File: src/rtl/rotl_pipe_if.sv
// Handshake bundle for rotl_pipe: input word/amount channel plus result channel.
// ROTL_PIPE_DIR_EN adds the in_dir signal to the input channel.
interface rotl_pipe_if #(
    parameter int unsigned WIDTH = 32
);
    localparam int unsigned AW = 5;

    logic             in_valid;
    logic             in_ready;
    logic [WIDTH-1:0] in_data;
    logic [AW-1:0]    in_amt;
`ifdef ROTL_PIPE_DIR_EN
    logic             in_dir;
`endif
    logic             out_valid;
    logic             out_ready;
    logic [WIDTH-1:0] out_data;

`ifdef ROTL_PIPE_DIR_EN
    modport master (output in_valid, in_data, in_amt, in_dir, out_ready,
                    input  in_ready, out_valid, out_data);
    modport slave  (input  in_valid, in_data, in_amt, in_dir, out_ready,
                    output in_ready, out_valid, out_data);
`else
    modport master (output in_valid, in_data, in_amt, out_ready,
                    input  in_ready, out_valid, out_data);
    modport slave  (input  in_valid, in_data, in_amt, out_ready,
                    output in_ready, out_valid, out_data);
`endif
endinterface

File: src/rtl/rotl_pipe.sv
// Five-stage logarithmic 32-bit left rotator; stage k rotates by 2^k, whole pipe stalls on backpressure.
// ROTL_PIPE_DIR_EN adds in_dir (1 = rotate right, realised as a left rotate by the negated amount).
module rotl_pipe #(
    parameter int unsigned WIDTH = 32
) (
    input logic         clk,
    input logic         rst,
    rotl_pipe_if.slave  bus
);
    localparam int unsigned AW   = 5;
    localparam int unsigned NSTG = 5;

    logic             stall;
    logic [AW-1:0]    eff_amt;
    logic             last_v;
    logic [WIDTH-1:0] last_d;

    assign stall         = last_v & ~bus.out_ready;
    assign bus.in_ready  = ~stall;
    assign bus.out_valid = last_v;
    assign bus.out_data  = last_d;

`ifdef ROTL_PIPE_DIR_EN
    // Right rotate by n == left rotate by (32 - n) mod 32, i.e. the 5-bit negate.
    assign eff_amt = bus.in_dir ? AW'(~bus.in_amt + AW'(1)) : bus.in_amt;
`else
    assign eff_amt = bus.in_amt;
`endif

    for (genvar k = 0; k < NSTG; k++) begin : g_stg
        localparam int unsigned SH = 1 << k;

        logic             v_q;
        logic [WIDTH-1:0] d_q;
        logic             src_v;
        logic [WIDTH-1:0] src_d;
        logic [AW-1-k:0]  src_amt;

        if (k == 0) begin : g_head
            assign src_v   = bus.in_valid & ~stall;
            assign src_d   = bus.in_data;
            assign src_amt = eff_amt;
        end else begin : g_link
            assign src_v   = g_stg[k-1].v_q;
            assign src_d   = g_stg[k-1].d_q;
            assign src_amt = g_stg[k-1].g_amt.amt_q;
        end

        // Bit 0 of the remaining amount selects this stage's fixed rotate.
        always_ff @(posedge clk) begin
            if (rst) begin
                v_q <= 1'b0;
                d_q <= '0;
            end else if (!stall) begin
                v_q <= src_v;
                d_q <= src_amt[0] ? {src_d[WIDTH-1-SH:0], src_d[WIDTH-1:WIDTH-SH]} : src_d;
            end
        end

        // Only the amount bits still needed downstream are carried forward.
        if (k < NSTG - 1) begin : g_amt
            logic [AW-2-k:0] amt_q;

            always_ff @(posedge clk) begin
                if (rst) begin
                    amt_q <= '0;
                end else if (!stall) begin
                    amt_q <= src_amt[AW-1-k:1];
                end
            end
        end

        if (k == NSTG - 1) begin : g_tail
            assign last_v = v_q;
            assign last_d = d_q;
        end
    end
endmodule

File: src/flat_wrapper.sv
// flat-port wrapper written by rule: the top's interface ports become plain ports
module rotl_pipe_flat 
#(
    parameter int unsigned WIDTH = 32
)
  (clk, rst, bus_in_valid, bus_in_data, bus_in_amt, bus_out_ready, bus_in_ready, bus_out_valid, bus_out_data);
  rotl_pipe_if #(.WIDTH(WIDTH)) bus_i ();
  input logic clk;
  input logic rst;
  input wire logic [$bits(bus_i.in_valid)-1:0] bus_in_valid;
  input wire logic [$bits(bus_i.in_data)-1:0] bus_in_data;
  input wire logic [$bits(bus_i.in_amt)-1:0] bus_in_amt;
  input wire logic [$bits(bus_i.out_ready)-1:0] bus_out_ready;
  output wire logic [$bits(bus_i.in_ready)-1:0] bus_in_ready;
  output wire logic [$bits(bus_i.out_valid)-1:0] bus_out_valid;
  output wire logic [$bits(bus_i.out_data)-1:0] bus_out_data;
  assign bus_i.in_valid = bus_in_valid;
  assign bus_i.in_data = bus_in_data;
  assign bus_i.in_amt = bus_in_amt;
  assign bus_i.out_ready = bus_out_ready;
  assign bus_in_ready = bus_i.in_ready;
  assign bus_out_valid = bus_i.out_valid;
  assign bus_out_data = bus_i.out_data;
  rotl_pipe #(.WIDTH(WIDTH)) u_core (.clk(clk), .rst(rst), .bus(bus_i));
endmodule
File: config.mk
export PLATFORM = ihp-sg13g2
export DESIGN_NAME = rotl_pipe_flat
export DESIGN_NICKNAME = d
export VERILOG_FILES = /design/src/rtl/rotl_pipe_if.sv /design/src/rtl/rotl_pipe.sv /design/src/flat_wrapper.sv
export SDC_FILE = /design/constraint.sdc
export NUM_CORES = 1
export LEC_CHECK = 0
export BUFFER_PORTS_ARGS = -buffer_cell sg13g2_buf_2
export CAP_MARGIN = 20
export CORE_MARGIN = 20
export CORE_UTILIZATION = 63
export DETAILED_ROUTE_END_ITERATION = 12
export PLACE_DENSITY = 0.89
export SLEW_MARGIN = 5
export SYNTH_ARGS = -nofsm -noshare
export SYNTH_HDL_FRONTEND = slang
export SYNTH_SLANG_ARGS = --single-unit
File: constraint.sdc
create_clock -name clk -period 1.7 [get_ports clk]
set_clock_uncertainty 0.1 [all_clocks]
set_input_delay 0.255 -clock clk [delete_from_list [all_inputs] [get_ports clk]]
set_output_delay 0.255 -clock clk [all_outputs]
set_load 0.005 [all_outputs]
==> summary by stage, run 1 <==
Clock network
The CTS tree is done. The tree is rooted in a sg13g2_buf_8. The H-tree was split into 5 levels.

The insertion delay to the later sink of the worst-skew pair is 0.38 ns. The clock-pin transition on the worst setup and hold timing paths is 0.03 ns. Once the clock tree was built, the setup fixing pass inserted 0 buffers.

The clock drives 175 sinks. TritonCTS created 49 clock buffers. No sink is reached through more buffers than the 3 on the longest clock path.

Finish
The finished layout holds 1344 standard cells, fillers aside. The multi-input combinational cell area is 6140 um2. The layout has 849 filler cells. The area occupied by registers is 8570 um2. Compared with the post-synthesis result, the final layout area differs by 21.1%. The final net count is 1372. The leading cell type in the layout, fill and taps excluded is sg13g2_a21oi_1.

The top cell types in the final layout, fill and taps aside, are 329 x sg13g2_a21oi_1, 175 x sg13g2_dfrbpq_1, 175 x sg13g2_tiehi. 0 antenna diodes ended up in the layout. In the final layout, the share of cells above drive strength 1 is 10.1%.

Floorplanning
The width of the die is 201 um. The core region is 24800 um2. For this configuration, the core starts out at a cell density of 65.6%.

During I/O placement, the number of pins put on the boundary was 75. The die is 201 um tall. The number of standard-cell rows in the floorplan is 41. The overall die area is 40400 um2. The count of inserted tapcells is 0.

Outcome
The flow ran to the end, but the final reports show violations. The final reports fail on fanout limit.

Power
The cell area power density is 538 nW/um2. The sequential fraction of design power is 55.3%. The total power draw is 10600 uW. The leakage power is 0.486 uW. The internal power contribution is 8820 uW.

The switching portion of total power is 16.9%. Of the total power, combinational logic draws 5.1%. Across the VDD grid, the largest voltage drop is 7.54 mV. The relative contribution of the clock network to total power is 39.6%. The power spent charging and discharging nets is 1800 uW.

Drt
The remaining design rule violation count is 0. In the routed layout, each cell is associated on average with a via count of 6.13. The number of nets with antenna violations after detailed routing is 0. The detailed-route via count is 8237. The wire length reported by the detailed router is 33800 um.

The routed length per instance is 25.1 um. After the first detailed-routing iteration, the DRC count stood at 520. The number of detailed-routing iterations run before antenna repair is 4.

Timing
The maximum clock rate is 708 MHz. The relative slew slack is 91.3%. The setup slack of the critical path after layout is 0.288 ns. The pin slew with the least headroom to its limit is 0.219 ns. Setup violations remaining at the end of the flow were counted as 0.

Setup repair after global routing left no endpoint under its margin. The number of pins with negative max-slew slack in the final report is 0. The clock period could shrink to 1.41 ns. The count of final hold-check violations was 0. The number of max-fanout violations in the final report is 1. The final critical path takes up 83.0% of the cycle. The accumulated negative setup slack is 0 ns.

Placement
The number of placed instances, taps included, is 1259. The sum of net half-perimeters after detailed placement is 22100 um. Timing analysis after detailed placement gives a worst setup slack of 0.385 ns. At the end of routability-driven placement, the weighted congestion stood at 0.542. Input and output buffers added on the ports amount to 74.

Global route
The initial antenna violation count is 0. The total congestion overflow after global routing is 0. Entering global routing, the biggest net connects 17 pins. The wire length of the first global-routing pass is 52600 um. For this run, the total global-route usage over all layers was measured as 11.2%. The via count of the first global-routing pass is 7842.

Hold path
The number of cells on the worst hold path is 3. The path class of the tightest hold or removal check is in -> reg.

Logic synthesis
The distinct cell type count of the synthesized netlist is 18. Dividing the synthesized area by the synthesized cell count gives 17.1 um2. The synthesized instance count is 954. For this run, the number of Yosys warnings is 1. The summed instance area of the synthesized netlist is 16300 um2. In this run, synthesis produced a sequential element count of 175.

The part of the Yosys area used for sequential elements is 52.6%.

Worst setup path
For the worst setup path, the data required time is 1.34 ns. The setup path with the least slack is of type reg -> out. The worst-case reg-to-reg path depth is 7. The worst setup path is launched from a flip-flop.

The category of the worst setup path capture point is an output pin. Data on the critical path arrives at its endpoint at 1.06 ns. The top fanout value on the critical path is 8.

Job
The max-cap violation count is 0.
[critical path, stage by stage, from the launching register on]
cell and delay [ns]:
sg13g2_dfrbpq_1 0.18, sg13g2_nor2b_2 0.18, sg13g2_inv_8 0.06, sg13g2_buf_1 0.14
sg13g2_buf_2 0.12
[layout make-up]
| class | count | area share, % |
|---|---|---|
| repair buffers | 245 | 10.7 |
| tie cells | 175 | 6.43 |
| flip-flops and latches | 175 | 43.4 |
| inverters | 7 | 0.266 |
| clock buffers | 49 | 7.62 |
| clock inverters | 15 | 0.413 |
| multi-input cells | 678 | 31.1 |
[power by group through the flow]
stage | combinational [uW] | sequential [uW] | clock [uW]
after global placement | 456 | 5900 | 0
after global routing | 604 | 5880 | 4380
after detailed placement | 472 | 5910 | 0
after CTS | 519 | 5870 | 4200
after floorplan | 363 | 5870 | 0
final | 546 | 5870 | 4210
[cell usage after synthesis]
cell,n,area [um2]
sg13g2_inv_2,1,7.26
sg13g2_nor2b_1,154,1400
sg13g2_nand2b_1,4,36.3
sg13g2_tiehi,1,7.26
sg13g2_mux2_1,2,36.3
sg13g2_nand2_1,28,203
sg13g2_o21ai_1,156,1420
sg13g2_inv_8,1,18.1
sg13g2_buf_2,32,290
sg13g2_buf_4,16,232
sg13g2_buf_8,14,330
sg13g2_dfrbpq_1,175,8570
sg13g2_buf_16,12,544
sg13g2_buf_1,19,138
sg13g2_nor2b_2,1,12.7
sg13g2_a221oi_1,4,58.1
sg13g2_a21oi_1,329,2980
sg13g2_inv_1,5,27.2
[metrics by stage]
step           util [%]  hold WS [ns]  instance area [um2]
5_1_grt            79.5     0.0000464                19700
2_1_floorplan         -         0.168                17600
3_5_place_dp       71.7         0.188                17800
6_report           79.5        0.0205                19700
3_3_place_gp       71.7         0.184                17800
4_1_cts            79.5      0.000992                19700
[registers in the layout (all words and copies together) (netlist names)]
| register | count |
|---|---|
| u_core.bus.out_valid | 1 |
| u_core.bus.out_data | 32 |
| u_core.g_stg.d_q | 128 |
| u_core.g_stg.g_amt.amt_q | 10 |
| u_core.g_stg.v_q | 4 |
[cell families after synthesis]
group / after synthesis / synth area share, %
flip-flops: 175 / 52.6
buffers and inverters: 100 / 9.73
AND/OR/NAND/NOR: 187 / 10.1
AO/OA/AOI/OAI: 489 / 27.3
other: 1 / 0.0445
multiplexers: 2 / 0.222
[layer usage]
metal / GRT usage [%] / vias to the layer above / wire (um)
Metal1: - / 4069 / -
Metal2: 31.3 / 3810 / 18800
Metal3: 15.3 / 356 / 13100
Metal4: 0.233 / 2 / 1880
Metal5: 0 / - / 8
[worst paths after layout]
path / start / to / slack [ns]
max reg2reg: u_core.bus.out_valid / u_core.g_stg[0].d_q[1] / 0.38
max: u_core.bus.out_valid / bus_in_ready / 0.29
min reg2reg: u_core.g_stg[1].g_amt.amt_q[1] / u_core.g_stg[1].g_amt.amt_q[1] / 0.20
min: bus_in_data[26] / u_core.g_stg[0].d_q[27] / 0.02
[timing repair]
action                                 CTS  global route
endpoints found under the hold margin   21             0
gates resized for setup                  0             0
hold buffers                            21             0
No activity file was read; power rests on OpenSTA's default activity.
==> run 2: changes to the inputs <==
--- a/config.mk
+++ b/config.mk
@@ -8,9 +8,9 @@
 export BUFFER_PORTS_ARGS = -buffer_cell sg13g2_buf_2
 export CAP_MARGIN = 20
 export CORE_MARGIN = 20
-export CORE_UTILIZATION = 63
+export CORE_UTILIZATION = 54
 export DETAILED_ROUTE_END_ITERATION = 12
-export PLACE_DENSITY = 0.89
+export PLACE_DENSITY = 0.81
 export SLEW_MARGIN = 5
 export SYNTH_ARGS = -nofsm -noshare
 export SYNTH_HDL_FRONTEND = slang
==> constraint.sdc (replaced) <==
create_clock -name clk -period 1.23 [get_ports clk]
set_clock_uncertainty 0.1 [all_clocks]
set_input_delay 0.1845 -clock clk [delete_from_list [all_inputs] [get_ports clk]]
set_output_delay 0.1845 -clock clk [all_outputs]
set_load 0.005 [all_outputs]
==> summary by stage, run 2 (same netlist as run 1, synthesis figures left out) <==
Outcome
The run finished, with violations left. The final reports fail on fanout limit, setup timing.

Finish
The register with the highest flop count is u_core.g_stg.d_q. The final instance area is 20800 um2. The leading cell type in the layout, fill and taps excluded is sg13g2_a21oi_1. The growth of design area from synthesis to finish is 27.6%. The number of antenna diodes is 0.

The register with the most flip-flops in the layout has 128 of them. The final net count is 1430. Leaving out fill and tap cells, the most frequent cells in the layout are 329 x sg13g2_a21oi_1, 175 x sg13g2_dfrbpq_1, 175 x sg13g2_tiehi. The final standard cell utilization of the core is 70.6%. In the final layout, the share of cells above drive strength 1 is 13.8%.

Worst setup path
The worst setup path is launched from a flip-flop. In this run the critical register-to-register path is launched from u_core.bus.out_valid. The category of the worst setup path capture point is an output pin. The required time at the worst-slack endpoint is 0.95 ns. The critical path arrival is 0.98 ns. The number of cells on the worst reg-to-reg path is 8. The worst setup path category is reg -> out. Along the worst path, the maximum fanout reaches 2. The critical path starts at u_core.bus.out_valid.

Clock network
The CTS tree is done. The H-tree depth is 5. The clock sink count is 175. The later pin in the worst-skew pair is clocked with a latency of 0.37 ns.

Clock tree synthesis inserted a total of 49 buffers. The number of buffers on the longest clock path is 3. The clock root buffer master is sg13g2_buf_8. The clock-pin transition on the worst setup and hold timing paths is 0.03 ns.

Drt
The via density per instance is 5.72. The wire length reported by the detailed router is 32300 um. The remaining design rule violation count is 0.

The routed length per instance is 23.0 um. The count of nets left with antenna violations once routing finished came out at 0. The pre-antenna-repair detailed-routing pass consisted of 5 iterations.

For this block, the via count after detailed routing is 8020. The initial detailed-routing violation count is 486.

Timing
The number of pins with negative max-slew slack in the final report was 0. Of the available clock period, the critical path in the final layout requires 103%. Setup slack on the critical path of the routed design comes to -0.0391 ns. The pin slew with the least headroom to its limit is 0.176 ns. The count of final hold-check violations is 0. Setup violations remaining at the end of the flow were counted as 1. The maximum clock rate is 788 MHz. The number of max-fanout violations in the final report is 1.

For the finished layout, the period the worst path requires is 1.27 ns. Setup repair after global routing could not meet its margin everywhere. The worst pin sits at a relative slew slack of 93.0%.

Floorplanning
Once the floorplan was initialized, standard cells occupied 55.3% of the core. The width of the die is 214 um. The number of primary I/O pins is 75.

The region available for standard cell placement spans 29500 um2. The floorplan step defined a die boundary enclosing 45700 um2. The vertical die dimension is 214 um. The design received a total of 0 well taps at floorplan. The number of standard-cell rows in the floorplan is 45.

Global route
Global routing consumed, over all layers together, 9.50% of the routing resources. The total congestion overflow after global routing is 0. The peak-usage layer in the global routing report is Metal2. Global routing used 25.6% of the available Metal2 tracks. The via count of the first global-routing pass is 7896. Entering global routing, the biggest net connects 17 pins. The wire length of the first global-routing pass is 50900 um. The initial antenna violation count is 0. Global routing consumed, on the Metal4 layer, 0.166% of the routing resources. The Metal3 routing resource usage after global routing is 13.6%.

Hold path
The number of cells on the worst hold path is 4. The launch instance of the worst min-delay path is bus_in_amt[0]. The class of the tightest hold or removal check is in -> reg.

Power
IR analysis of the VDD net gives a maximum drop of 17.6 mV. Overall power consumption after layout is estimated at 14700 uW. The leakage power is 0.714 uW. The cell area power density is 705 nW/um2.

Placement
After detailed placement, the total cell area comes to 18100 um2. The placer congestion estimate is 0.543. Once detailed placement completed, the half-perimeter wirelength came to 21900 um. The post-placement setup slack is 0.0543 ns.

During placement, the flow inserted port buffers numbering 74.

Job
The max-cap violation count is 0.
-- run 2: critical path: stages (launching register included) --
cell and delay (ns):
sg13g2_dfrbpq_1 0.17, sg13g2_nor2b_2 0.18, sg13g2_inv_8 0.05, sg13g2_buf_16 0.08, sg13g2_buf_16 0.07, sg13g2_buf_8 0.07
-- run 2: timing repair --
action / 4_1_cts / 5_1_grt
setup endpoints to repair: 1 / 97
setup buffers: 5 / 0
endpoints found under the hold margin: 41 / 0
hold buffers: 53 / 0
resized for setup: 11 / 31
pin swaps: 0 / 8
-- run 2: path summary, 6_finish.rpt --
| kind | to | slack (ns) |
|---|---|---|
| max reg2reg | u_core.g_stg[2].d_q[14] | 0 |
| max | bus_in_ready | -0.04 |
| min | u_core.g_stg[0].d_q[9] | 0.1 |
| min reg2reg | u_core.bus.out_valid | 0.19 |
-- run 2: per-stage QoR --
step / setup TNS [ns] / instances / hold WS [ns]
3_3_place_gp: 0 / 1280 / 0.181
2_1_floorplan: 0 / 1128 / 0.168
5_1_grt: -1.17 / 1402 / 0.0776
6_report: -0.0391 / 1402 / 0.0980
3_5_place_dp: 0 / 1280 / 0.185
4_1_cts: -0.0637 / 1402 / 0.0509
-- run 2: cell type report --
cell class,count,area (um2)
repair buffers,303,3200
clock buffers,49,1500
fillers,1236,8650
multi-input cells,678,6140
tie cells,175,1270
clock inverters,15,81.6
flip-flops and latches,175,8570
inverters,7,52.6
-- run 2: power breakdown --
part / switching [uW] / internal [uW] / total, uW
sequential: 123 / 7990 / 8110
combinational: 436 / 402 / 838
clock: 1850 / 3890 / 5740
total: 2410 / 12300 / 14700
-- run 2: per-layer routing --
| metal | vias up | routed length, um |
|---|---|---|
| Metal4 | 6 | 1410 |
| Metal3 | 235 | 13000 |
| Metal2 | 3583 | 17800 |
| Metal1 | 4196 | - |
| Metal5 | - | 40 |
==> run 3: changes to the inputs <==
--- a/config.mk
+++ b/config.mk
@@ -8,9 +8,9 @@
 export BUFFER_PORTS_ARGS = -buffer_cell sg13g2_buf_2
 export CAP_MARGIN = 20
 export CORE_MARGIN = 20
-export CORE_UTILIZATION = 54
+export CORE_UTILIZATION = 60
 export DETAILED_ROUTE_END_ITERATION = 12
-export PLACE_DENSITY = 0.81
+export PLACE_DENSITY = 0.85
 export SLEW_MARGIN = 5
 export SYNTH_ARGS = -nofsm -noshare
 export SYNTH_HDL_FRONTEND = slang
==> constraint.sdc (replaced) <==
create_clock -name clk -period 1.3 [get_ports clk]
set_clock_uncertainty 0.1 [all_clocks]
set_input_delay 0.195 -clock clk [delete_from_list [all_inputs] [get_ports clk]]
set_output_delay 0.195 -clock clk [all_outputs]
set_load 0.005 [all_outputs]
==> summary by stage, run 3 (same netlist as run 1, synthesis figures left out) <==
Timing
The maximum clock rate is 783 MHz. For the pin with the worst max-slew slack, the measured transition is 0.193 ns. The worst path in the final design needs a cycle of 1.28 ns, including I/O delays and setup.

Setup violations remaining at the end of the flow were counted as 0. The relative slew slack is 92.3%. Dividing the final minimum period by the clock period gives 98.2%. The count of final hold-check violations was 0. Hold timing on the final database bottoms out at a slack of 0.100 ns. Setup repair after global routing could not meet its margin everywhere. The number of max-fanout violations in the final report is 1.

In the final timing run, aggregate negative setup slack is 0 ns. The number of pins with negative max-slew slack in the final report is 0.

Finish
The library cell used most frequently in the layout, excluding fill and tap cells, is sg13g2_a21oi_1. The number of antenna diodes is 0. For this run, the post-layout net count is 1426. The register with the highest flop count is u_core.g_stg.d_q. The register with the most flip-flops in the layout has 128 of them. In the layout the commonest cells are 322 x sg13g2_a21oi_1, 175 x sg13g2_tiehi, 174 x sg13g2_dfrbpq_1.

The layout filler cell count is 905. The fraction of layout instances using a drive strength above 1 is 14.4%. The area growth from synthesis to layout is 28.1%.

Drt
For this run, the detailed router's first-pass iteration total came to 5. The detailed-route via count is 8711. The routed length per instance is 27.2 um. The via density per instance is 6.23.

The routed design has 38000 um of wire. After detailed routing, the number of remaining DRC violations is 0. The detail route stage leaves a number of antenna-violating nets equal to 0. The first routing iteration left 724 violations.

Worst setup path
The critical path arrival is 0.98 ns. The category of the worst setup path capture point is an output pin. STA puts the critical path data required time at 1.00 ns. The worst setup path category is reg -> out. The top fanout value on the critical path is 4.

The setup slack on the worst flop-to-flop path is 0.03 ns. The startpoint type of the worst setup path is a flip-flop. The worst-case reg-to-reg path depth is 8.

Hold path
The class of the tightest hold or removal check is in -> reg. The number of cells on the worst hold path is 4.

Floorplanning
75 I/O pins were placed. The overall die area is 42000 um2. The floorplan step set the die height to 205 um. The starting utilization of the core area is 62.4%.

The floorplan step set the die width to 205 um. The core region is 26100 um2. During tapcell insertion the tool placed 0 well taps. The number of standard-cell rows in the floorplan is 42.

Outcome
The checks that failed: fanout limit. The run finished, with violations left.

Clock network
TritonCTS built the clock tree. Clock latency on the worst-skew pair, taken at its later pin, is 0.38 ns. The tree is rooted in a sg13g2_buf_8. Counting the buffers created by CTS gives 49. The clock sink count is 175. The H-tree was split into 5 levels. The clock-pin transition on the worst setup and hold timing paths is 0.03 ns.

The number of buffers on the longest clock path is 3.

Global route
The maximum number of pins on one net before global-route repair is 17. The total overflow left after global routing is 0. In the global route stage, overall resource usage came out at 11.8%.

The wire length of the first global-routing pass is 57800 um. The initial antenna violation count is 0. The via count of the first global-routing pass came to 8369.

Power
For this design the static power due to leakage is 0.514 uW. The worst vdd rail ir drop is 9.60 mV. The cell area power density is 672 nW/um2. The total power draw is 14100 uW.

Job
The max-cap violation count is 0.

Placement
The sum of net half-perimeters after detailed placement is 22500 um. The count of buffers from port buffering is 74. The placer congestion estimate is 0.551.
## run 3: changes by cell type in the layout (fill, tap and decap cells not counted)
cell                  change
sg13g2_dfrbpq_2           +1
sg13g2_a21oi_1            -7
sg13g2_dlygate4sd3_1      +3
sg13g2_buf_1              -6
sg13g2_dfrbpq_1           -1
sg13g2_buf_8              +3
sg13g2_a21oi_2            +7
sg13g2_buf_2              -4
## run 3: area by class of cell
type                            count  area, um2  share of cell area, %
Clock inverter                     15       81.6                  0.391
Inverter                            7       52.6                  0.252
Tie cell                          175       1270                   6.08
Clock buffer                       49       1500                   7.20
Multi-Input combinational cell    678       6180                   29.6
Timing Repair Buffer              299       3240                   15.5
Sequential cell                   175       8570                   41.0
## run 3: routing by layer
layer	routed length, um	share of wire [%]	track usage (%)
Metal2	20200	53	32.7
Metal3	14300	37	15.7
Metal4	3560	9.4	0.938
Metal5	13	0.034	0
## run 3: what timing repair did
action                                  CTS  global route
gates resized for setup                   5            35
hold buffers                             56             0
endpoints found under the hold margin    41             0
pin swaps                                 0             9
setup buffers                             3             1
endpoints found under the setup margin    1            60
## run 3: final timing paths
check,endpoint,startpoint
setup / recovery,bus_in_ready,u_core.bus.out_valid
hold reg to reg,u_core.bus.out_valid,u_core.g_stg[3].v_q
setup reg to reg,u_core.g_stg[3].d_q[5],u_core.bus.out_valid
hold / removal,u_core.g_stg[0].d_q[6],bus_in_amt[0]
## run 3: metrics by stage
| stage | instances | worst slack, ns | utilization, % | cell area [um2] |
|---|---|---|---|---|
| floorplan | 1128 | 0.385 | - | 17600 |
| global placement | 1273 | 0.153 | 69.5 | 18200 |
| detailed placement | 1274 | 0.0924 | 69.5 | 18200 |
| CTS | 1397 | 0.00336 | 79.4 | 20700 |
| global route | 1398 | -0.0613 | 80.0 | 20900 |
| finish | 1398 | 0.0234 | 80.0 | 20900 |
## run 3: worst max-delay path: stages (launching register included)
cell and delay, ns:
sg13g2_dfrbpq_1 0.17, sg13g2_nor2b_2 0.17, sg13g2_inv_8 0.04, sg13g2_buf_16 0.08
sg13g2_buf_16 0.07, sg13g2_buf_8 0.07
## run 3: power by group
| group | total [uW] | switching, uW | internal [uW] |
|---|---|---|---|
| registers | 7680 | 128 | 7550 |
| clock network | 5520 | 1830 | 3690 |
| logic | 852 | 462 | 390 |
| total | 14100 | 2420 | 11600 |
